$ cat config.mk
export PLATFORM = asap7
export DESIGN_NAME = multicycle_control
export DESIGN_NICKNAME = d
export VERILOG_FILES = /design/src/rtl/multicycle_control.sv
export SDC_FILE = /design/constraint.sdc
export NUM_CORES = 1
export LEC_CHECK = 0
export BUFFER_PORTS_ARGS = -buffer_cell BUFx3_ASAP7_75t_R
export CORE_AREA = 0.8 0.8 8.8 9
export CORNER = TC
export CTS_BUF_LIST = BUFx8_ASAP7_75t_R
export CTS_CLUSTER_SIZE = 14
export DETAILED_ROUTE_END_ITERATION = 12
export DIE_AREA = 0 0 9.6 9.8
export PLACE_DENSITY = 0.8
export SKIP_LAST_GASP = 1
export SYNTH_ARGS = -nofsm -noshare
export SYNTH_HDL_FRONTEND = slang
export SYNTH_SLANG_ARGS = --single-unit
$ cat constraint.sdc
# times in ps, capacitances in fF
create_clock -name clk -period 570 [get_ports clk]
set_input_delay 85.5 -clock clk [delete_from_list [all_inputs] [get_ports clk]]
set_output_delay 85.5 -clock clk [all_outputs]
set_load 10 [all_outputs]
$ cat src/rtl/multicycle_control.sv
// multicycle_control: Moore controller that sequences a multicycle MIPS datapath.
// It emits every datapath select and enable, and it keeps a retired-instruction
// counter and a sticky illegal-opcode flag.
// Optional feature: define MULTICYCLE_MEM_WAIT_EN to make FETCH, MEM_READ and
// MEM_WRITE wait for mem_ready.
//
// state     | meaning
// ----------+--------------------------------------------------
// FETCH     | read instruction at PC, load IR, PC <- PC + 4
// DECODE    | read registers, precompute branch target
// MEM_ADDR  | ALUOut <- A + sign-ext imm (lw/sw address)
// MEM_READ  | read data memory at ALUOut into MDR
// MEM_WB    | rt <- MDR
// MEM_WRITE | write B to data memory at ALUOut
// R_EXEC    | ALUOut <- A funct B
// R_WB      | rd <- ALUOut
// BRANCH    | PC <- target if A == B
// JUMP      | PC <- jump target
// ADDI_EXEC | ALUOut <- A + sign-ext imm
// ADDI_WB   | rt <- ALUOut
module multicycle_control #(
    parameter int COUNT_W = 32
) (
    input  logic               clk,
    input  logic               rst,
    input  logic [5:0]         opcode,
    input  logic               mem_ready,
    output logic               pc_write,
    output logic               pc_write_cond,
    output logic [1:0]         pc_source,
    output logic               ior_d,
    output logic               mem_read,
    output logic               mem_write,
    output logic               ir_write,
    output logic               reg_dst,
    output logic               mem_to_reg,
    output logic               reg_write,
    output logic               alu_src_a,
    output logic [1:0]         alu_src_b,
    output logic [1:0]         alu_op,
    output logic [3:0]         state,
    output logic [COUNT_W-1:0] retired,
    output logic               illegal_op
);

    typedef enum logic [3:0] {
        S_FETCH     = 4'd0,
        S_DECODE    = 4'd1,
        S_MEM_ADDR  = 4'd2,
        S_MEM_READ  = 4'd3,
        S_MEM_WB    = 4'd4,
        S_MEM_WRITE = 4'd5,
        S_R_EXEC    = 4'd6,
        S_R_WB      = 4'd7,
        S_BRANCH    = 4'd8,
        S_JUMP      = 4'd9,
        S_ADDI_EXEC = 4'd10,
        S_ADDI_WB   = 4'd11
    } state_t;

    localparam logic [5:0] OP_RTYPE = 6'b000000;
    localparam logic [5:0] OP_LW    = 6'b100011;
    localparam logic [5:0] OP_SW    = 6'b101011;
    localparam logic [5:0] OP_BEQ   = 6'b000100;
    localparam logic [5:0] OP_ADDI  = 6'b001000;
    localparam logic [5:0] OP_J     = 6'b000010;

    state_t cur_state;
    state_t next_state;
    logic   mem_done;
    logic   retire_now;
    logic   illegal_now;

`ifdef MULTICYCLE_MEM_WAIT_EN
    assign mem_done = mem_ready;
`else
    logic unused_mem_ready;
    assign unused_mem_ready = mem_ready;
    assign mem_done = 1'b1;
`endif

    assign state = cur_state;

    // State register, retired counter and sticky illegal flag
    always_ff @(posedge clk) begin
        if (!rst) begin
            cur_state  <= S_FETCH;
            retired    <= '0;
            illegal_op <= 1'b0;
        end else begin
            cur_state <= next_state;
            if (retire_now)
                retired <= retired + {{(COUNT_W-1){1'b0}}, 1'b1};
            if (illegal_now)
                illegal_op <= 1'b1;
        end
    end

    // Next-state logic; opcode only matters in DECODE and MEM_ADDR
    always_comb begin
        next_state  = S_FETCH;
        illegal_now = 1'b0;
        retire_now  = 1'b0;
        case (cur_state)
            S_FETCH:     next_state = mem_done ? S_DECODE : S_FETCH;
            S_DECODE: begin
                case (opcode)
                    OP_LW, OP_SW: next_state = S_MEM_ADDR;
                    OP_RTYPE:     next_state = S_R_EXEC;
                    OP_BEQ:       next_state = S_BRANCH;
                    OP_J:         next_state = S_JUMP;
                    OP_ADDI:      next_state = S_ADDI_EXEC;
                    default: begin
                        next_state  = S_FETCH;
                        illegal_now = 1'b1;
                    end
                endcase
            end
            // Only sw goes to MEM_WRITE; anything else is treated as a load
            S_MEM_ADDR:  next_state = (opcode == OP_SW) ? S_MEM_WRITE : S_MEM_READ;
            S_MEM_READ:  next_state = mem_done ? S_MEM_WB : S_MEM_READ;
            S_MEM_WB: begin
                next_state = S_FETCH;
                retire_now = 1'b1;
            end
            S_MEM_WRITE: begin
                next_state = mem_done ? S_FETCH : S_MEM_WRITE;
                retire_now = mem_done;
            end
            S_R_EXEC:    next_state = S_R_WB;
            S_R_WB, S_BRANCH, S_JUMP, S_ADDI_WB: begin
                next_state = S_FETCH;
                retire_now = 1'b1;
            end
            S_ADDI_EXEC: next_state = S_ADDI_WB;
            default:     next_state = S_FETCH;
        endcase
    end

    // Moore output decode, forced inactive while reset is asserted
    always_comb begin
        pc_write      = 1'b0;
        pc_write_cond = 1'b0;
        pc_source     = 2'b00;
        ior_d         = 1'b0;
        mem_read      = 1'b0;
        mem_write     = 1'b0;
        ir_write      = 1'b0;
        reg_dst       = 1'b0;
        mem_to_reg    = 1'b0;
        reg_write     = 1'b0;
        alu_src_a     = 1'b0;
        alu_src_b     = 2'b00;
        alu_op        = 2'b00;
        if (rst) begin
            case (cur_state)
                S_FETCH: begin
                    mem_read  = 1'b1;
                    ir_write  = mem_done;
                    pc_write  = mem_done;
                    alu_src_b = 2'b01;
                end
                S_DECODE:    alu_src_b = 2'b11;
                S_MEM_ADDR: begin
                    alu_src_a = 1'b1;
                    alu_src_b = 2'b10;
                end
                S_MEM_READ: begin
                    mem_read = 1'b1;
                    ior_d    = 1'b1;
                end
                S_MEM_WB: begin
                    mem_to_reg = 1'b1;
                    reg_write  = 1'b1;
                end
                S_MEM_WRITE: begin
                    mem_write = 1'b1;
                    ior_d     = 1'b1;
                end
                S_R_EXEC: begin
                    alu_src_a = 1'b1;
                    alu_op    = 2'b10;
                end
                S_R_WB: begin
                    reg_dst   = 1'b1;
                    reg_write = 1'b1;
                end
                S_BRANCH: begin
                    alu_src_a     = 1'b1;
                    alu_op        = 2'b01;
                    pc_write_cond = 1'b1;
                    pc_source     = 2'b01;
                end
                S_JUMP: begin
                    pc_write  = 1'b1;
                    pc_source = 2'b10;
                end
                S_ADDI_EXEC: begin
                    alu_src_a = 1'b1;
                    alu_src_b = 2'b10;
                end
                S_ADDI_WB:   reg_write = 1'b1;
                default: ;
            endcase
        end
    end

endmodule

==> flow_summary.ini, run 1 <==
[status]
outcome = finished clean

[hold_path]
hold_path.class = flip-flop to flip-flop
worstHoldStart = illegal_op

[logic_synthesis]
synth_top_area_share = 0.319
ys_seq_elements = 37
synth_area_leaders = DFFHQNx1 32%, OR4x1 6.9%, INVx1 5.3%
synth_top_cell_by_area = DFFHQNx1
yosysSeqAreaShare = 0.319
syn_inst = 277
ys_top_cells_by_count = 41 x INVx1, 37 x DFFHQNx1, 23 x OR4x1, 20 x AND2x2, 20 x OR3x1
syn_nets = 286
yosysUniqueCellTypes = 30
yosysMostFrequentCell = INVx1
syn_area_um2 = 33.9
synth-main-ff-cell = DFFHQNx1
syn_area_per_cell_um2 = 0.122
synth-async-reset-ratio = 0
yosysWarnings = 1

[timing]
relSlewSlack = 0.600
final_hold_viol_count = 0
finalSetupViolations = 0
fin_setup_tns_ps = 0
rsz0062_at_grt = no
fin_worst_skew_ps = 2.28
worst_pin_slew_ps = 128
period_needed_ps = 397
clock.fmax_mhz = 2520
period_share = 0.697
slew_viol_final = 0

[clocking]
h-tree-depth = 2
cts.path.max_buffers = 2
postCtsHoldBufs = 0
cts_tree = built
cts_resized = 0
post_cts.repair.setup_buffers = 0
cts.clk_slew.worst_paths_ps = 14
cts_buffers = 5
clock_latency_ps = 47
clock_sinks = 37
cts-root-buf = BUFx8

[route]
vias = 2618
routedWlPerCell_um = 1.63
drt-m2-wl_um = 226
dr_wl_m3_um = 321
firstDrtPassIters = 3
route.detailed.drc = 0
routed_via_density = 6.73
drt_first_iter_violations = 46
ant_nets = 0
dr_wl_m4_um = 59
drt-total-wl_um = 636

[worst_setup_path]
slowest_stage = DFFHQNx1
cp_max_fo = 12
cp_top_family = flip-flops
cp_num_buf_inv = 2
slowest_delay_ps = 91
r2r-start = state[1]
end_kind = primary output
startpoint = state[0]
crit_chain = INVx1 -> NAND2x1 -> AND4x1 -> OA21x2 -> BUFx3
criticalPathCategory = flip-flop to primary output
critPathLaunchType = flip-flop
critPathArrivalTime_ps = 312
crit_required_ps = 485

[grt]
grtUsageTotal = 0.0871
grt_pass1_vias = 2459
overflow = 0
grt_max_degree = 48
grt_pass1_wl_um = 1080

[finish]
diodes = 0
drive_gt1_frac = 0.374
syn_to_final_growth_pct = 19.9
stdcell_area_um2 = 40.6
fin_cells = 389
final_nets = 337

[place]
place_area_um2 = 39.6
dp_cells = 381
gp_congestion = 0.600
port_buffers = 60
dpl.hpwl_um = 475

[power_and_ir_drop]
power_density_nw_per_um2 = 3720
vdd_drop_max_mv = 1.34
total_power_w = 0.000151
leakagePower_nw = 42.9

[floorplanning]
core_area_um2 = 64.3
die_w_um = 9.60
start_util = 0.527
design.die.area_um2 = 94.1
ioPinCount = 62
fp-row-count = 30
die_y_um = 9.80

[job]
max-cap-violations = 0
-- power by group --
part	leakage, nW	internal [W]	switching (W)
combinational	33.5	0.00000560	0.0000101
sequential	8.11	0.0000777	0.000000978
clock	1.27	0.0000308	0.0000257
total	42.9	0.000114	0.0000367
-- per-layer routing --
layer  GRT usage  vias up  share of wire
M1             -     1043              -
M2         0.185     1344           0.36
M3         0.175      184           0.50
M4        0.0331       47          0.093
M5        0.0311        0          0.046
M6             0        0              0
M7             0        -              0
-- state kept, by name, indices dropped and copies added, names as in the netlist --
name,cells
retired,32
illegal_op,1
state,4
-- through the flow --
| stage | utilization | hold WS, ps | setup slack (ps) |
|---|---|---|---|
| after global routing | 0.632 | 72.1 | 160 |
| after detailed placement | 0.616 | 69.0 | 225 |
| after floorplan | - | 67.4 | 172 |
| after CTS | 0.632 | 69.4 | 173 |
| after global placement | 0.616 | 68.8 | 226 |
| final | 0.632 | 69.3 | 173 |
-- area by class of cell --
type	count	area (µm²)
Clock inverter	3	0.131
Inverter	41	1.79
Clock buffer	5	0.875
Tap cell	60	1.75
Sequential cell	37	10.8
Timing Repair Buffer	60	5.25
Multi-Input combinational cell	183	20.0
Fill cell	364	23.7
-- worst paths after layout --
kind | endpoint | slack (ps) | cells after the start
min reg2reg | illegal_op | 69 | 2
max reg2reg | retired[23] | 235 | 5
max | reg_write | 173 | 5
min | illegal_op | 69 | 2
-- worst register-to-register path, stage delays in order, from the launching register on --
cell	delay, ps
DFFHQNx1	93
INVx1	56
AO21x1	62
OR3x1	49
OR5x1	52
NAND2x1	13
-- cell usage in the layout (no fill, tap or decap), types with 5 or more instances in the layout --
master    Yosys  routed
AND5x1        6       6
OA21x2        5       5
AND3x1       19      19
OR3x1        20      20
BUFx8         0       5
OAI21x1       7       7
OR4x1        23      23
DFFHQNx1     37      37
BUFx3         1      60
XNOR2x2      10      10
AND2x2       20      20
AND4x1        5       5
NAND2x1       9       9
INVx1        41      44
XNOR2x1      10      10
NOR2x1        7       7
OR2x2         7       7
AO21x1        6       6
OR5x1        10      10
-- logic make-up (layout without fill, tap and decap cells) --
group | count (synthesis) | count (layout) | synth area share
buf+inv | 57 | 109 | 0.0900
compound gates | 26 | 26 | 0.0947
xor+xnor | 22 | 22 | 0.108
fa+ha+maj | 1 | 1 | 0.00387
simple gates | 134 | 134 | 0.384
flops | 37 | 37 | 0.319
Note: power is estimated with default switching activity, not from simulation.
==> inputs of run 2 (changes only) <==
--- a/config.mk
+++ b/config.mk
@@ -6,13 +6,13 @@
 export NUM_CORES = 1
 export LEC_CHECK = 0
 export BUFFER_PORTS_ARGS = -buffer_cell BUFx3_ASAP7_75t_R
-export CORE_AREA = 0.8 0.8 8.8 9
+export CORE_AREA = 0.8 0.8 9.1 9.3
 export CORNER = TC
 export CTS_BUF_LIST = BUFx8_ASAP7_75t_R
 export CTS_CLUSTER_SIZE = 14
 export DETAILED_ROUTE_END_ITERATION = 12
-export DIE_AREA = 0 0 9.6 9.8
-export PLACE_DENSITY = 0.8
+export DIE_AREA = 0 0 9.9 10.1
+export PLACE_DENSITY = 0.78
 export SKIP_LAST_GASP = 1
 export SYNTH_ARGS = -nofsm -noshare
 export SYNTH_HDL_FRONTEND = slang
==> constraint.sdc (replaced) <==
# times in ps, capacitances in fF
create_clock -name clk -period 330 [get_ports clk]
set_input_delay 49.5 -clock clk [delete_from_list [all_inputs] [get_ports clk]]
set_output_delay 49.5 -clock clk [all_outputs]
set_load 10 [all_outputs]
==> run 2 against run 1 <==
Final cell count increased by 4.1%. Global-route usage down 0.48 points. Sequential share of layout area fell by 0.95 points. Clock-buffer cell count increased by 1. Via count is 1.8% higher. Highest routed layer unchanged. Clock power up 88%. Clock skew shrank 0.32 ps. Cell area increased by 3.7%. Register-to-register slack worse by 210 ps. Combinational power rose by 85%. Critical path depth unchanged. Non-clock buffer count is 15 higher.
==> flow_summary.ini, run 2 (synthesized netlist as in run 1, its figures left out) <==
[clocking]
clock_latency_ps = 47
post_cts.repair.setup_buffers = 0
cts_tree = built
cts_buffers = 5
cts.clk_slew.worst_paths_ps = 15
h-tree-depth = 2
cts.path.max_buffers = 2
postCtsHoldBufs = 0
cts-root-buf = BUFx8
clock_sinks = 37

[floorplanning]
start_util = 0.490
fp-row-count = 31
core_area_um2 = 69.2
ioPinCount = 62
design.die.area_um2 = 100
die_w_um = 9.90
die_y_um = 10.1

[finish]
diodes = 0
drive_gt1_frac = 0.414
largest_reg_flops = 32
final_cell_mix = 75 x BUFx3, 39 x INVx1, 37 x DFFHQNx1
syn_to_final_growth_pct = 24.4
final_nets = 352
top_register = retired
stdcell_area_um2 = 42.1
final_common_cell = BUFx3

[hold_path]
hold_path.class = primary input to flip-flop

[timing]
finalSetupViolations = 0
fin_worst_skew_ps = 1.96
final_hold_viol_count = 0
slew_viol_final = 0
relSlewSlack = 0.720
fin_setup_tns_ps = 0
rsz0062_at_grt = no
clock.fmax_mhz = 3190
period_share = 0.949
worst_pin_slew_ps = 89.6
period_needed_ps = 313

[route]
drt-m2-wl_um = 244
dr_wl_m3_um = 325
routedWlPerCell_um = 1.62
route.detailed.drc = 0
drt_first_iter_violations = 56
vias = 2665
drt-total-wl_um = 656
ant_nets = 0
routed_via_density = 6.58
dr_wl_m4_um = 51
top_layer_used = M5
firstDrtPassIters = 4

[place]
place_area_um2 = 41.0
gp_congestion = 0.560
port_buffers = 60
dpl.hpwl_um = 497

[status]
outcome = finished clean

[power_and_ir_drop]
vdd_drop_max_mv = 2.32
total_power_w = 0.000270
leakagePower_nw = 46.1
power_density_nw_per_um2 = 6420

[worst_setup_path]
critPathLaunchType = flip-flop
end_kind = primary output
critPathArrivalTime_ps = 264
crit_chain = BUFx3 -> INVx2 -> AND3x1 -> AND3x1 -> BUFx3
cp_num_buf_inv = 3
criticalPathCategory = flip-flop to primary output
cp_max_fo = 16
slowest_delay_ps = 58
slowest_stage = DFFHQNx1
crit_required_ps = 281
cp_top_family = buffers and inverters

[grt]
overflow = 0
grt_pass1_wl_um = 1080
grtUsageTotal = 0.0823
grt_pass1_vias = 2568
grt_max_degree = 33

[job]
max-cap-violations = 0
[run 2: cell count changes in the layout (fill, tap and decap cells not counted), sizes merged]
cell  delta
BUF     +16
INV      -2
[run 2: final timing paths]
path              startpoint           to  slack, ps  depth (start not counted)
setup / recovery    state[2]   mem_to_reg         17                          5
hold reg to reg   illegal_op   illegal_op         69                          2
setup reg to reg  retired[3]  retired[30]         24                          6
hold / removal           rst  retired[24]         48                          2
[run 2: what timing repair did]
action,in CTS,in global routing
resized for setup,0,1
setup endpoints to repair,0,4
endpoints found under the hold margin,0,0
[run 2: power breakdown]
group          internal, W  switching, W
Combinational    0.0000104     0.0000187
Clock            0.0000622     0.0000441
Sequential        0.000134   0.000000701
Total             0.000207     0.0000635
[run 2: layer usage]
metal / up-vias / GRT usage
M5: 0 / 0.0339
M2: 1398 / 0.169
M7: - / 0
M1: 1074 / -
M4: 49 / 0.0296
M3: 144 / 0.169
M6: 0 / 0
[run 2: worst reg2reg max path, stage by stage, from the launching register on]
cell and delay [ps]:
DFFHQNx1 60, OR4x1 52, OR4x2 69, BUFx3 37, OR4x1 40, XNOR2x1 16, AND2x4 21
[run 2: cell type report]
cell class / count / area, µm²
inverter: 41 / 1.84
clock buffer: 6 / 1.05
timing repair buffer: 75 / 6.56
fill: 392 / 27.0
tap: 62 / 1.81
multi-input combinational: 183 / 20.0
sequential: 37 / 10.8
clock inverter: 1 / 0.0437
[run 2: metrics by stage]
stage / util / instances / hold WS (ps) / setup WS [ps]
after global placement: 0.593 / 398 / 68.3 / 27.5
after CTS: 0.609 / 405 / 47.7 / 3.01
final: 0.609 / 405 / 48.1 / 16.9
after floorplan: - / 277 / 67.4 / 3.50
after detailed placement: 0.593 / 398 / 67.9 / 25.8
after global routing: 0.609 / 405 / 49.8 / 9.79
==> inputs of run 3 (changes only) <==
--- a/config.mk
+++ b/config.mk
@@ -5,13 +5,15 @@
 export SDC_FILE = /design/constraint.sdc
 export NUM_CORES = 1
 export LEC_CHECK = 0
+export ABC_AREA = 1
 export BUFFER_PORTS_ARGS = -buffer_cell BUFx3_ASAP7_75t_R
-export CORE_AREA = 0.8 0.8 9.1 9.3
+export CAP_MARGIN = 20
+export CORE_AREA = 0.8 0.8 9.8 10
 export CORNER = TC
 export CTS_BUF_LIST = BUFx8_ASAP7_75t_R
 export CTS_CLUSTER_SIZE = 14
 export DETAILED_ROUTE_END_ITERATION = 12
-export DIE_AREA = 0 0 9.9 10.1
+export DIE_AREA = 0 0 10.6 10.8
 export PLACE_DENSITY = 0.78
 export SKIP_LAST_GASP = 1
 export SYNTH_ARGS = -nofsm -noshare
==> run 3 against run 2 <==
Critical path depth unchanged. Total power increased by 0.98%. First-iteration DRC count down 29%.
==> flow_summary.ini, run 3 <==
[status]
outcome = finished clean

[finish]
top_register = retired
drive_gt1_frac = 0.262
final_nets = 437
syn_to_final_growth_pct = 19.0
final_common_cell = BUFx3
largest_reg_flops = 32
final_core_util = 0.589
fillers = 470
diodes = 0
final_cell_mix = 65 x BUFx3, 64 x INVx1, 64 x NOR2x1

[worst_setup_path]
slowest_stage = DFFHQNx2
critPathArrivalTime_ps = 272
slowest_delay_ps = 77
crit_required_ps = 281
cp_top_family = flip-flops
r2r_slack_ps = 49
cp_max_fo = 6
r2r-start = state[1]
reg2reg_depth = 6
cp_num_buf_inv = 2
critPathLaunchType = flip-flop
rr_endpoint = retired[21]
crit_chain = INVx1 -> NOR2x1 -> AND2x2 -> OA21x2 -> BUFx3
criticalPathCategory = flip-flop to primary output
end_kind = primary output

[place]
port_buffers = 60
post-place-ws_ps = 45.1
gp_congestion = 0.567
dpl.hpwl_um = 614

[route]
ant_nets = 0
vias = 3008
firstDrtPassIters = 2
routed_via_density = 6.06
drt-total-wl_um = 746
routedWlPerCell_um = 1.50
route.detailed.drc = 0
drt_first_iter_violations = 40

[logic_synthesis]
yosysUniqueCellTypes = 29
ys_top_cells_by_count = 64 x NOR2x1, 63 x INVx1, 57 x NAND2x1, 37 x DFFHQNx1, 22 x AOI21x1
synth-async-reset-ratio = 0
synth-main-ff-cell = DFFHQNx1
syn_nets = 378
yosysWarnings = 1
synth_top_cell_by_area = DFFHQNx1
synth_top_area_share = 0.265
syn_inst = 369
syn_area_per_cell_um2 = 0.110
yosysSeqAreaShare = 0.265
synth_area_leaders = DFFHQNx1 27%, NOR2x1 14%, NAND2x1 12%
ys_seq_elements = 37
syn_area_um2 = 40.7
yosysMostFrequentCell = NOR2x1

[clocking]
cts-root-buf = BUFx8
cts.clk_slew.worst_paths_ps = 15
cts.path.max_buffers = 2
cts_buffers = 5
clock_latency_ps = 47
clock_sinks = 37
h-tree-depth = 2
cts_tree = built
post_cts.repair.setup_buffers = 0

[power_and_ir_drop]
p_switching_w = 0.0000663
p_clk_frac = 0.391
comb_power_share = 0.115
leakagePower_nw = 44.2
p_int_w = 0.000207
power_density_nw_per_um2 = 5640
p_sw_frac = 0.243
seq_power_share = 0.494
vdd_drop_max_mv = 1.86

[timing]
fin_setup_tns_ps = 0
fin_ws_ps = 8.93
worst_pin_slew_ps = 80.9
fin_worst_skew_ps = 2.33
slew_viol_final = 0
clock.fmax_mhz = 3110
relSlewSlack = 0.747
finalSetupViolations = 0
period_share = 0.973
period_needed_ps = 321
rsz0062_at_grt = no
final_hold_viol_count = 0

[floorplanning]
start_util = 0.495
ioPinCount = 62
design.die.area_um2 = 114
fp-row-count = 34
core_area_um2 = 82.3
die_y_um = 10.8
die_w_um = 10.6

[hold_path]
hold_path.class = primary input to flip-flop
whs_path_depth = 4
min_to = state[1]
worstHoldStart = opcode[2]

[grt]
overflow = 0
grt_pass1_wl_um = 1280
grt_max_degree = 22
grtUsageTotal = 0.0852
grt_pass1_vias = 2991

[job]
max-cap-violations = 0
-- run 3: cell count changes in the layout (fill, tap and decap cells not counted), moves of 10 or more --
cell     delta
AOI21x1    +22
BUFx3      -10
INVx1      +25
NAND2x1    +48
NOR2x1     +57
NOR3x1     +13
OAI21x1    +10
OR3x1      -19
OR4x1      -22
OR5x1      -10
XNOR2x1    -10
-- run 3: cell families after synthesis --
kind of cell,Yosys count,share of synthesized area
buf+inv,79,0.0985
compound gates,63,0.173
xor+xnor,3,0.0118
flops,37,0.265
simple gates,187,0.452
-- run 3: power groups by stage --
| stage | Sequential, W | Combinational (W) | Clock, W |
|---|---|---|---|
| floorplan | 0.000139 | 0.0000241 | 0 |
| global placement | 0.000139 | 0.0000311 | 0 |
| detailed placement | 0.000139 | 0.0000314 | 0 |
| CTS | 0.000135 | 0.0000314 | 0.000107 |
| global route | 0.000135 | 0.0000323 | 0.000112 |
| finish | 0.000135 | 0.0000313 | 0.000107 |
-- run 3: what timing repair did --
action	4_1_cts	5_1_grt
gates resized for setup	0	1
hold buffers	0	0
endpoints found under the setup margin	0	1
-- run 3: through the flow --
step                      hold slack (ps)  instance area [µm²]  std cells  total power, W
final                                37.1                 48.4        496        0.000273
after global routing                 37.4                 48.4        496        0.000279
after CTS                            39.0                 48.4        496        0.000274
after detailed placement             55.9                 47.3        489        0.000171
after global placement               53.7                 47.3        489        0.000170
after floorplan                      52.0                 40.7        369        0.000163
-- run 3: how the worst max path moves through the flow --
stage	startpoint	endpoint	slack, ps	cells past startpoint
after floorplan	state[2]	alu_op[0]	2	4
after global placement	state[1]	retired[25]	46	6
after detailed placement	state[1]	retired[21]	45	6
after CTS	state[1]	alu_src_b[1]	3	5
after global routing	state[1]	alu_src_b[1]	3	5
final	state[1]	alu_src_b[1]	9	5
-- run 3: final cells by class --
cell class	count	area, µm²	share of cell area
Clock inverter	1	0.0437	0.000903
Multi-Input combinational cell	253	25.9	0.535
Tap cell	68	1.98	0.0409
Timing Repair Buffer	65	5.69	0.117
Sequential cell	37	10.8	0.223
Inverter	66	2.96	0.0611
Clock buffer	6	1.05	0.0217
-- run 3: worst register-to-register path, stage by stage, from the launching register on --
cell,delay [ps]
DFFHQNx2,77
NOR2x2,30
NOR2x2,44
NAND3x2,52
NOR3x1,27
AND2x2,29
NOR2x2,10
-- run 3: layer usage --
| metal | vias up | wire, µm | track usage | share of wire |
|---|---|---|---|---|
| M6 | 0 | 0 | 0 | 0 |
| M7 | - | 0 | 0 | 0 |
| M5 | 0 | 26 | 0.0218 | 0.035 |
| M3 | 145 | 370 | 0.178 | 0.50 |
| M1 | 1261 | - | - | - |
| M4 | 38 | 63 | 0.0335 | 0.084 |
| M2 | 1564 | 286 | 0.180 | 0.38 |
